`src/rtl/word_store_pkg.sv`:
```
`default_nettype none
// +--------------------------------------------------------------------+
// | word_store_pkg : shared types and widths for word_store_serializer |
// | Revision 1.0                                                       |
// +--------------------------------------------------------------------+
package word_store_pkg;

    localparam int BEAT_W      = 16;
    localparam int WORD_W      = 32;
    localparam int HALF_OFFSET = 2;

    typedef enum logic [2:0] {
        IDLE = 3'd0,
        HI   = 3'd1,
        LO   = 3'd2,
        DONE = 3'd3,
        ERR  = 3'd4
    } state_e;

endpackage
`default_nettype wire

```
`src/rtl/word_store_serializer_beat_wait_counter.sv`:
```
`default_nettype none
// +--------------------------------------------------------------------+
// | beat_wait_counter : counts stalled beat cycles, flags MAX_WAIT     |
// | Revision 1.0                                                       |
// +--------------------------------------------------------------------+
module beat_wait_counter #(
    parameter int MAX_WAIT = 255
) (
    input  logic clk,
    input  logic rst_n,
    input  logic clear,
    input  logic enable,
    output logic expired
);

    localparam int CNT_W = $clog2(MAX_WAIT + 1);

    logic [CNT_W-1:0] cnt_q;
    logic [CNT_W-1:0] cnt_d;

    // Expiry fires on the MAX_WAIT-th stalled cycle itself, not one later.
    always_comb begin
        expired = enable && !clear && (cnt_q == CNT_W'(MAX_WAIT - 1));
        cnt_d   = cnt_q;
        if (clear) begin
            cnt_d = '0;
        end else if (enable && !expired) begin
            cnt_d = cnt_q + 1'b1;
        end
    end

    always_ff @(posedge clk or negedge rst_n) begin
        if (!rst_n) begin
            cnt_q <= '0;
        end else begin
            cnt_q <= cnt_d;
        end
    end

endmodule
`default_nettype wire

```
`src/rtl/word_store_serializer.sv`:
```
`default_nettype none
// +--------------------------------------------------------------------+
// | word_store_serializer : 32-bit store -> two 16-bit big-endian beats |
// | Optional macro HALF_STORE_EN adds req_half (single-beat sh store). |
// | Revision 1.0                                                       |
// +--------------------------------------------------------------------+
module word_store_serializer
    import word_store_pkg::*;
#(
    parameter int ADDR_W   = 32,
    parameter int MAX_WAIT = 255
) (
    input  logic              clk,
    input  logic              rst_n,
    input  logic              req_valid,
    output logic              req_ready,
    input  logic [ADDR_W-1:0] req_addr,
    input  logic [WORD_W-1:0] req_data,
`ifdef HALF_STORE_EN
    input  logic              req_half,
`endif
    output logic              mem_valid,
    input  logic              mem_ready,
    output logic [ADDR_W-1:0] mem_addr,
    output logic [BEAT_W-1:0] mem_wdata,
    output logic              busy,
    output logic              done,
    output logic              err
);

    state_e              state_q, state_d;
    logic [ADDR_W-1:0]   addr_q, addr_d;
    logic [WORD_W-1:0]   data_q, data_d;
    logic                half_q, half_d;

    logic                req_ready_q, req_ready_d;
    logic                mem_valid_q, mem_valid_d;
    logic [ADDR_W-1:0]   mem_addr_q, mem_addr_d;
    logic [BEAT_W-1:0]   mem_wdata_q, mem_wdata_d;
    logic                busy_q, busy_d;
    logic                done_q, done_d;
    logic                err_q, err_d;

    logic                req_half_w;
    logic                misaligned_w;
    logic                in_beat_w;
    logic                wait_clear_w;
    logic                wait_en_w;
    logic                timeout_w;

`ifdef HALF_STORE_EN
    assign req_half_w = req_half;
`else
    assign req_half_w = 1'b0;
`endif

    assign misaligned_w = req_half_w ? req_addr[0] : (req_addr[1:0] != 2'b00);
    assign in_beat_w    = (state_q == HI) || (state_q == LO);
    assign wait_en_w    = in_beat_w && !mem_ready;
    assign wait_clear_w = !in_beat_w || mem_ready;

    beat_wait_counter #(
        .MAX_WAIT (MAX_WAIT)
    ) u_wait (
        .clk     (clk),
        .rst_n   (rst_n),
        .clear   (wait_clear_w),
        .enable  (wait_en_w),
        .expired (timeout_w)
    );

    always_comb begin
        state_d = state_q;
        addr_d  = addr_q;
        data_d  = data_q;
        half_d  = half_q;
        case (state_q)
            IDLE: begin
                if (req_valid) begin
                    addr_d  = req_addr;
                    data_d  = req_data;
                    half_d  = req_half_w;
                    state_d = misaligned_w ? ERR : HI;
                end
            end
            HI: begin
                if (timeout_w) begin
                    state_d = ERR;
                end else if (mem_ready) begin
                    state_d = half_q ? DONE : LO;
                end
            end
            LO: begin
                if (timeout_w) begin
                    state_d = ERR;
                end else if (mem_ready) begin
                    state_d = DONE;
                end
            end
            DONE: state_d = IDLE;
            ERR: begin
                state_d = IDLE;
                addr_d  = '0;
                data_d  = '0;
                half_d  = 1'b0;
            end
            default: state_d = IDLE;
        endcase
    end

    // Outputs are decoded from the next state so they come straight off flops.
    always_comb begin
        req_ready_d = (state_d == IDLE);
        busy_d      = (state_d != IDLE);
        done_d      = (state_d == DONE);
        err_d       = (state_d == ERR);
        mem_valid_d = (state_d == HI) || (state_d == LO);
        mem_addr_d  = '0;
        mem_wdata_d = '0;
        if (state_d == HI) begin
            mem_addr_d  = addr_d;
            mem_wdata_d = half_d ? data_d[BEAT_W-1:0] : data_d[WORD_W-1:BEAT_W];
        end else if (state_d == LO) begin
            mem_addr_d  = addr_d + ADDR_W'(HALF_OFFSET);
            mem_wdata_d = data_d[BEAT_W-1:0];
        end
    end

    always_ff @(posedge clk or negedge rst_n) begin
        if (!rst_n) begin
            state_q     <= IDLE;
            addr_q      <= '0;
            data_q      <= '0;
            half_q      <= 1'b0;
            req_ready_q <= 1'b1;
            mem_valid_q <= 1'b0;
            mem_addr_q  <= '0;
            mem_wdata_q <= '0;
            busy_q      <= 1'b0;
            done_q      <= 1'b0;
            err_q       <= 1'b0;
        end else begin
            state_q     <= state_d;
            addr_q      <= addr_d;
            data_q      <= data_d;
            half_q      <= half_d;
            req_ready_q <= req_ready_d;
            mem_valid_q <= mem_valid_d;
            mem_addr_q  <= mem_addr_d;
            mem_wdata_q <= mem_wdata_d;
            busy_q      <= busy_d;
            done_q      <= done_d;
            err_q       <= err_d;
        end
    end

    assign req_ready = req_ready_q;
    assign mem_valid = mem_valid_q;
    assign mem_addr  = mem_addr_q;
    assign mem_wdata = mem_wdata_q;
    assign busy      = busy_q;
    assign done      = done_q;
    assign err       = err_q;

endmodule
`default_nettype wire

```
`config.mk`:
```
export PLATFORM = ihp-sg13g2
export DESIGN_NAME = word_store_serializer
export DESIGN_NICKNAME = d
export VERILOG_FILES = /design/src/rtl/word_store_pkg.sv /design/src/rtl/word_store_serializer_beat_wait_counter.sv /design/src/rtl/word_store_serializer.sv
export SDC_FILE = /design/constraint.sdc
export NUM_CORES = 1
export LEC_CHECK = 0
export ABC_AREA = 0
export BUFFER_PORTS_ARGS = -buffer_cell sg13g2_buf_1
export CAP_MARGIN = 20
export CORE_MARGIN = 20
export CORE_UTILIZATION = 40
export CTS_BUF_LIST = sg13g2_buf_8
export CTS_CLUSTER_SIZE = 8
export DETAILED_ROUTE_END_ITERATION = 6
export SLEW_MARGIN = 20
export SYNTH_ARGS = -nofsm -noshare
export SYNTH_HDL_FRONTEND = slang
export SYNTH_SLANG_ARGS = --single-unit
```
`constraint.sdc`:
```
create_clock -name clk -period 5.02 [get_ports clk]
set_input_delay 1.004 -clock clk [delete_from_list [all_inputs] [get_ports clk]]
set_output_delay 1.004 -clock clk [all_outputs]
set_load 0.01 [all_outputs]
```
==> results of run 1 <==
==> synthesized netlist by cell type (9+ instances only) <==
| cell type | n |
|---|---|
| nand2_1 | 57 |
| nor3_1 | 13 |
| xnor2_1 | 10 |
| inv_1 | 55 |
| buf_4 | 9 |
| buf_8 | 9 |
| buf_1 | 19 |
| o21ai_1 | 65 |
| a22oi_1 | 46 |
| nand4_1 | 19 |
| dfrbpq_1 | 128 |
| nor2_1 | 31 |
| and2_1 | 16 |
| nand3_1 | 13 |
| mux2_1 | 27 |
| a21oi_1 | 13 |
==> worst max-delay path by stage <==
stage	start	end
after global placement	req_valid	mem_addr[28]
after global routing	req_valid	mem_addr[28]
final	req_valid	mem_addr[28]
after CTS	req_valid	mem_addr[28]
after detailed placement	req_valid	mem_addr[28]
after floorplan	req_valid	mem_addr[28]
==> per-layer routing <==
layer	wire, um	up-vias
Metal1	-	2497
Metal2	11900	2238
Metal3	10500	105
Metal4	543	0
Metal5	0	-
==> critical path, stage by stage <==
cell and delay, ns:
buf_1 0.08, buf_1 0.16, nor2_2 0.19, buf_1 0.21, o21ai_1 0.11, a22oi_1 0.21, nand4_1 0.37, nor4_2 0.42
and3_1 0.23, mux2_1 0.17
==> cells in the final DEF (no fill, tap or decap) <==
cell type and instances:
or4_1 1, nor2_2 2, nor2b_2 1, or2_2 1, xor2_1 6, inv_1 55, nand3_1 13, a22oi_1 46
nand4_1 19, and4_1 1, nor2_1 31, and2_1 16, nor2b_1 3, nand2b_1 7, a21oi_1 13, a21o_1 1
nor3_2 1, nand2_1 57, or3_1 5, nor4_2 2, buf_8 49, or2_1 5, mux2_1 27, nor3_1 13
nand3b_1 1, and3_1 5, xnor2_1 10, buf_1 181, nor4_1 7, o21ai_1 65, inv_2 2, dfrbpq_1 128
==> kinds of logic after synthesis <==
| family | synth area share (%) |
|---|---|
| buf+inv | 7.80 |
| flops | 58.3 |
| compound gates | 11.3 |
| xor+xnor | 2.16 |
| simple gates | 15.9 |
| mux | 4.55 |
==> flip-flops by register name, indices dropped and copies added (netlist names) <==
| register | count |
|---|---|
| err | 1 |
| busy | 1 |
| data_q | 32 |
| state_q | 2 |
| u_wait.cnt_q | 8 |
| addr_q | 32 |
| half_q | 1 |
| mem_addr | 32 |
| mem_valid | 1 |
| req_ready | 1 |
| mem_wdata | 16 |
| done | 1 |
==> layout make-up <==
class | instances | area (um^2) | area share, %
clock buffer | 49 | 1160 | 9.09
inverter | 57 | 314 | 2.47
multi-input combinational | 359 | 3660 | 28.8
sequential | 128 | 6270 | 49.3
timing repair buffer | 181 | 1310 | 10.3
==> report_power, final <==
group	internal (uW)	switching [uW]	total (uW)
clock	712	334	1050
sequential	1870	64.1	1930
combinational	339	670	1010
==> stage by stage <==
stage	instances	util, %
floorplan	586	-
global route	774	48.9
detailed placement	725	44.5
finish	774	48.9
global placement	725	44.5
CTS	774	48.9
==> flow_summary.json, run 1 <==
{
  "ios": 121,
  "leakage_uw": 0.906,
  "final-hold-violation-count": 0,
  "power.density_nw_per_um2": 314,
  "cts_buffers": 49,
  "dp_hpwl_mm": 18.0,
  "cts.sinks": 128,
  "drive_above_1_share_pct": 7.49,
  "busiest_layer": "Metal2",
  "area_growth_syn_to_layout_pct": 18.0,
  "status": "finished, violations left",
  "final_net_count": 844,
  "grt_max_degree": 17,
  "diodes": 0,
  "setup_viol": 0,
  "critPathKind": "primary input to flip-flop",
  "grt_pass1_vias": 5141,
  "grt.metal4_usage_pct": 0.0424,
  "ff2ff_setup_slack_ns": 2.61,
  "port_buffers": 120,
  "finalPower_uw": 3990,
  "reg2reg_depth": 9,
  "setup_tns_ns": 0,
  "dieWidth_um": 204,
  "critical_path_arrival_ns": 3.16,
  "clock_latency_ns": 0.30,
  "grt_pass1_wl_mm": 35.3,
  "max_freq_ghz": 0.336,
  "required_ns": 5.20,
  "place.gp.congestion": 0.564,
  "hold_class": "flip-flop to flip-flop",
  "dieArea_um2": 41600,
  "yosysWarnings": 1,
  "skew_ns": 0.00786,
  "rr_startpoint": "err",
  "tightest_slew_ns": 0.445,
  "worst_slack_ns": 2.04,
  "preCtsSetupSlack_ns": 1.77,
  "cts_htree_levels": 5,
  "ant_nets": 0,
  "use_metal2_pct": 18.0,
  "synth_area_leader_cell": "dfrbpq_1",
  "hold_buffers": 0,
  "path_max_fanout": 8,
  "core_area_um2": 26000,
  "worstHoldStart": "u_wait.cnt_q[6]",
  "taps": 0,
  "synth_top_area_share_pct": 58.3,
  "clk_path_buf_depth": 3,
  "drv_slew": 0,
  "core.rowCount": 42,
  "place_area_um2": 11600,
  "grt.overflow.total": 0,
  "syn_avg_cell_area_um2": 18.4,
  "netlist_area_um2": 10800,
  "root_buffer": "buf_8",
  "path_clk_slew_ns": 0.02,
  "first_pass_iters": 4,
  "cts_resized": 0,
  "drc": 0,
  "synth_cells": 586,
  "fillers": 1486,
  "end_kind": "flip-flop",
  "seq_area_frac_synth_pct": 58.3,
  "die_y_um": 204,
  "routed_wl_mm": 22.9,
  "grt_use_metal3_pct": 12.2,
  "antenna_found_initial": 0,
  "synth-main-ff-cell": "dfrbpq_1",
  "track_usage_pct": 7.40,
  "wire_per_inst_um": 29.6,
  "whs_ns": 0.301,
  "period_share_pct": 59.3,
  "cts_tree": "built",
  "crit_path_start_kind": "primary input",
  "max-vdd-ir-drop_mv": 6.82,
  "drv_fanout": 1,
  "fin_crit_ns": 2.98,
  "initial_core_util_pct": 41.4,
  "r2r-end": "mem_addr[28]",
  "drt-initial-drc-count": 242,
  "ys_seq_elements": 128,
  "yosys-top-cells-area": "dfrbpq_1, o21ai_1, a22oi_1",
  "maxCapViolations": 0,
  "whs_path_depth": 2,
  "postCtsSetupBuffers": 0,
  "drt-vias-per-instance": 6.25,
  "slew_headroom_pct": 82.3,
  "syn-num-nets": 654,
  "rsz0062_at_grt": "false",
  "final_area_um2": 12700,
  "whs_endpoint": "u_wait.cnt_q[6]",
  "dr_total_vias": 4840,
  "violations": "fanout limit",
  "synthDistinctLibCells": 34
}
(Power assumes the default switching activity.)
==> run 2, diff against run 1 <==
clock period = 2.5 ns   (was 5.02 ns; I/O delays follow)
==> flow_summary.json, run 2 (synthesis results as in run 1) <==
{
  "status": "finished, violations left",
  "violations": "fanout limit",
  "switchingPower_uw": 2180,
  "leakage_uw": 0.897,
  "dp_hpwl_mm": 18.3,
  "p_sw_share_pct": 27.0,
  "cts_tree": "built",
  "area_growth_syn_to_layout_pct": 19.0,
  "multiInputGateArea_um2": 3660,
  "hold_buffers": 0,
  "finalPower_uw": 8060,
  "end_kind": "flip-flop",
  "drv_fanout": 1,
  "dieArea_um2": 41600,
  "max_freq_ghz": 0.472,
  "cts_resized": 0,
  "hold_class": "flip-flop to flip-flop",
  "fin_crit_ns": 2.12,
  "critPathKind": "flip-flop to flip-flop",
  "drive_above_1_share_pct": 7.75,
  "final_cell_mix": "buf_1, dfrbpq_1, o21ai_1, nand2_1, inv_1",
  "antenna_found_initial": 0,
  "pwr-share-seq_pct": 48.3,
  "startpoint": "err",
  "maxCapViolations": 0,
  "setup_viol": 0,
  "drt-initial-drc-count": 317,
  "initial_core_util_pct": 41.4,
  "skew_ns": 0.00689,
  "grt_pass1_wl_mm": 36.5,
  "rr_startpoint": "err",
  "whs_ns": 0.301,
  "mostFrequentLayoutCell": "buf_1",
  "wire_per_inst_um": 30.0,
  "critical_path_arrival_ns": 2.30,
  "tightest_slew_ns": 0.364,
  "final_net_count": 857,
  "root_buffer": "buf_8",
  "period_share_pct": 84.7,
  "grt.overflow.total": 0,
  "power_frac_clock_pct": 26.1,
  "worstHoldStart": "u_wait.cnt_q[6]",
  "pwr-share-comb_pct": 25.6,
  "track_usage_pct": 7.66,
  "dp_cells": 738,
  "path_max_fanout": 8,
  "slew_headroom_pct": 85.5,
  "max-vdd-ir-drop_mv": 8.92,
  "clk_path_buf_depth": 3,
  "fillers": 1478,
  "rsz0062_at_grt": "false",
  "postCtsSetupBuffers": 0,
  "ff2ff_setup_slack_ns": 0.38,
  "core.rowCount": 42,
  "required_ns": 2.68,
  "ant_nets": 0,
  "first_pass_iters": 4,
  "final-hold-violation-count": 0,
  "cts_buffers": 49,
  "core_area_um2": 26000,
  "setup_tns_ns": 0,
  "clock_latency_ns": 0.30,
  "place.gp.congestion": 0.575,
  "grt_pass1_vias": 5232,
  "preCtsSetupSlack_ns": 0.171,
  "power.density_nw_per_um2": 629,
  "diodes": 0,
  "dr_total_vias": 4867,
  "grt_max_degree": 17,
  "drt-vias-per-instance": 6.18,
  "cts_htree_levels": 5,
  "cts.sinks": 128,
  "drc": 0,
  "fin_cells": 787,
  "path_clk_slew_ns": 0.02,
  "worst_slack_ns": 0.382,
  "ios": 121,
  "drv_slew": 0,
  "dieWidth_um": 204,
  "routed_wl_mm": 23.6,
  "port_buffers": 120,
  "crit_path_start_kind": "flip-flop",
  "die_y_um": 204,
  "p_int_uw": 5880,
  "ff_latch_area_um2": 6270,
  "taps": 0
}
-- run 2: metrics by stage --
| step | utilization [%] | area, um^2 |
|---|---|---|
| 2_1_floorplan | - | 10800 |
| 3_3_place_gp | 44.8 | 11700 |
| 3_5_place_dp | 44.8 | 11700 |
| 4_1_cts | 49.3 | 12800 |
| 5_1_grt | 49.3 | 12800 |
| 6_report | 49.3 | 12800 |
-- run 2: final cells by class --
cell class / count / share of cell area [%]
multi-input cells: 359 / 28.5
flip-flops and latches: 128 / 49.0
repair buffers: 194 / 11.0
clock buffers: 49 / 9.02
inverters: 57 / 2.45
-- run 2: critical path, stage by stage (launching register included) --
cell      delay [ns]
dfrbpq_1        0.24
buf_1           0.14
nor2_2          0.14
buf_1           0.20
o21ai_1         0.14
a22oi_1         0.17
nand4_1         0.15
buf_1           0.12
nor4_2          0.32
and3_1          0.22
mux2_1          0.16
-- run 2: power groups by stage --
stage                     Combinational, uW  Sequential [uW]  Clock [uW]
final                                  2060             3890        2110
after global routing                   2330             3930        2220
after CTS                              2060             3900        2120
after detailed placement               2040             3910           0
after global placement                 1990             3900           0
after floorplan                        1510             3910           0
-- run 2: routing by layer --
layer | GRT usage, % | up-vias | part of all wire, % | routed length, um
Metal5 | 0 | - | 0.16 | 37
Metal4 | 0.487 | 5 | 3.1 | 739
Metal3 | 12.6 | 103 | 46 | 10700
Metal1 | - | 2510 | - | -
Metal2 | 18.2 | 2249 | 51 | 12100
-- run 2: final timing paths --
path                                    to  cells after the start
setup / recovery              mem_addr[28]                     10
hold / removal             u_wait.cnt_q[6]                      2
setup reg to reg              mem_addr[28]                     10
hold reg to reg            u_wait.cnt_q[6]                      2
max in group asynchronous      mem_addr[9]                      4
min in group asynchronous       data_q[15]                      1
==> run 3, diff against run 2 <==
clock period = 2.2 ns   (was 2.5 ns; I/O delays follow)
==> flow_summary.json, run 3 (synthesis results as in run 1) <==
{
  "status": "finished, violations left",
  "violations": "fanout limit",
  "switchingPower_uw": 2510,
  "dr_total_vias": 4923,
  "dieWidth_um": 204,
  "cts_buffers": 49,
  "drv_slew": 0,
  "max_freq_ghz": 0.493,
  "rsz0062_at_grt": "false",
  "final-hold-violation-count": 0,
  "setup_viol": 0,
  "end_kind": "flip-flop",
  "period_share_pct": 92.2,
  "root_buffer": "buf_8",
  "drive_above_1_share_pct": 9.15,
  "cts_htree_levels": 5,
  "slew_headroom_pct": 87.5,
  "skew_ns": 0.00491,
  "utilization_pct": 50.3,
  "area_growth_syn_to_layout_pct": 21.3,
  "routed_wl_mm": 23.7,
  "crit_path_start_kind": "flip-flop",
  "pwr-share-comb_pct": 27.1,
  "ios": 121,
  "critPathMaxStageDelay_ns": 0.34,
  "clock_latency_ns": 0.30,
  "tightest_slew_ns": 0.315,
  "path_clk_slew_ns": 0.02,
  "grt_pass1_vias": 5184,
  "drt-initial-drc-count": 197,
  "grt.overflow.total": 0,
  "cts_tree": "built",
  "drt-vias-per-instance": 6.09,
  "hold_buffers": 0,
  "antenna_found_initial": 0,
  "max-vdd-ir-drop_mv": 8.84,
  "diodes": 0,
  "power.density_nw_per_um2": 715,
  "pwr-share-seq_pct": 47.3,
  "dp_cells": 757,
  "maxCapViolations": 0,
  "taps": 0,
  "drc": 0,
  "die_y_um": 204,
  "required_ns": 2.38,
  "grt_pass1_wl_mm": 36.4,
  "path_max_fanout": 8,
  "fin_crit_ns": 2.03,
  "place.gp.congestion": 0.550,
  "mostFrequentLayoutCell": "buf_1",
  "drv_fanout": 1,
  "critical_path_arrival_ns": 2.21,
  "cts.sinks": 128,
  "worstPathCellList": "inv_2 -> buf_1 -> nand4_1 -> a22oi_1 -> nand4_1 -> nor4_2 -> buf_2 -> buf_1 -> nand2_1 -> mux2_1",
  "final_area_um2": 13100,
  "worst_path_max_delay_cell": "nand4_1",
  "p_int_uw": 6820,
  "initial_core_util_pct": 41.4,
  "port_buffers": 120,
  "final_cell_mix": "buf_1, dfrbpq_1, o21ai_1, nand2_1, inv_1",
  "clk_path_buf_depth": 3,
  "dp_hpwl_mm": 18.5,
  "power_frac_clock_pct": 25.6,
  "fillers": 1487,
  "leakage_uw": 0.884,
  "ant_nets": 0,
  "final_net_count": 879,
  "track_usage_pct": 7.66,
  "hold_class": "flip-flop to flip-flop",
  "core_area_um2": 26000,
  "core.rowCount": 42,
  "place_area_um2": 11900,
  "first_pass_iters": 4,
  "fin_cells": 809,
  "critPathKind": "flip-flop to flip-flop",
  "p_sw_share_pct": 26.9,
  "grt_max_degree": 17,
  "wire_per_inst_um": 29.3,
  "dieArea_um2": 41600
}
run 3: path summary, 6_finish.rpt:
path	from	end	slack, ns	cells after the start
min in group asynchronous	rst_n	data_q[0]	0.45	1
min	u_wait.cnt_q[6]	u_wait.cnt_q[6]	0.30	2
max	err	mem_addr[22]	0.17	10
min reg2reg	u_wait.cnt_q[6]	u_wait.cnt_q[6]	0.30	2
max reg2reg	err	mem_addr[22]	0.17	10
max in group asynchronous	rst_n	data_q[13]	1.07	4
run 3: layout make-up:
type | instances | area [um^2] | share of cell area (%)
flip-flops and latches | 128 | 6270 | 48.0
multi-input cells | 359 | 3660 | 28.0
repair buffers | 216 | 1660 | 12.7
clock buffers | 49 | 1160 | 8.85
inverters | 57 | 314 | 2.40
run 3: power groups by stage:
stage | logic [uW] | registers [uW] | clock network (uW)
6_report | 2530 | 4420 | 2390
5_1_grt | 2810 | 4460 | 2520
4_1_cts | 2530 | 4420 | 2400
3_5_place_dp | 2510 | 4440 | 0
3_3_place_gp | 2440 | 4430 | 0
2_1_floorplan | 1720 | 4440 | 0
run 3: worst max-delay path: cells and delay by family, from the launching register on:
family	cells	cell delay [ns]
AND/OR/NAND/NOR	4	0.82
buffers and inverters	4	0.54
flip-flops	1	0.21
AO/OA/AOI/OAI	1	0.19
multiplexers	1	0.15
run 3: layer usage:
layer | vias up | wire [um] | global-route usage, %
Metal1 | 2577 | - | -
Metal2 | 2263 | 12700 | 18.9
Metal3 | 83 | 10600 | 12.2
Metal4 | 0 | 457 | 0.233
Metal5 | - | 0 | 0
run 3: repair_timing:
item | in CTS | in global routing
resized for setup | 0 | 0
setup buffers | 0 | 3
setup endpoints to repair | 0 | 1
run 3: stage by stage:
stage | power, uW | hold slack (ns) | setup TNS [ns] | worst slack, ns
6_report | 9330 | 0.298 | 0 | 0.172
5_1_grt | 9790 | 0.319 | 0 | 0.0660
4_1_cts | 9350 | 0.301 | 0 | 0.143
3_5_place_dp | 6950 | 0.289 | -0.593 | -0.134
3_3_place_gp | 6870 | 0.283 | -0.00234 | -0.00234
2_1_floorplan | 6160 | 0.273 | 0 | 0.322
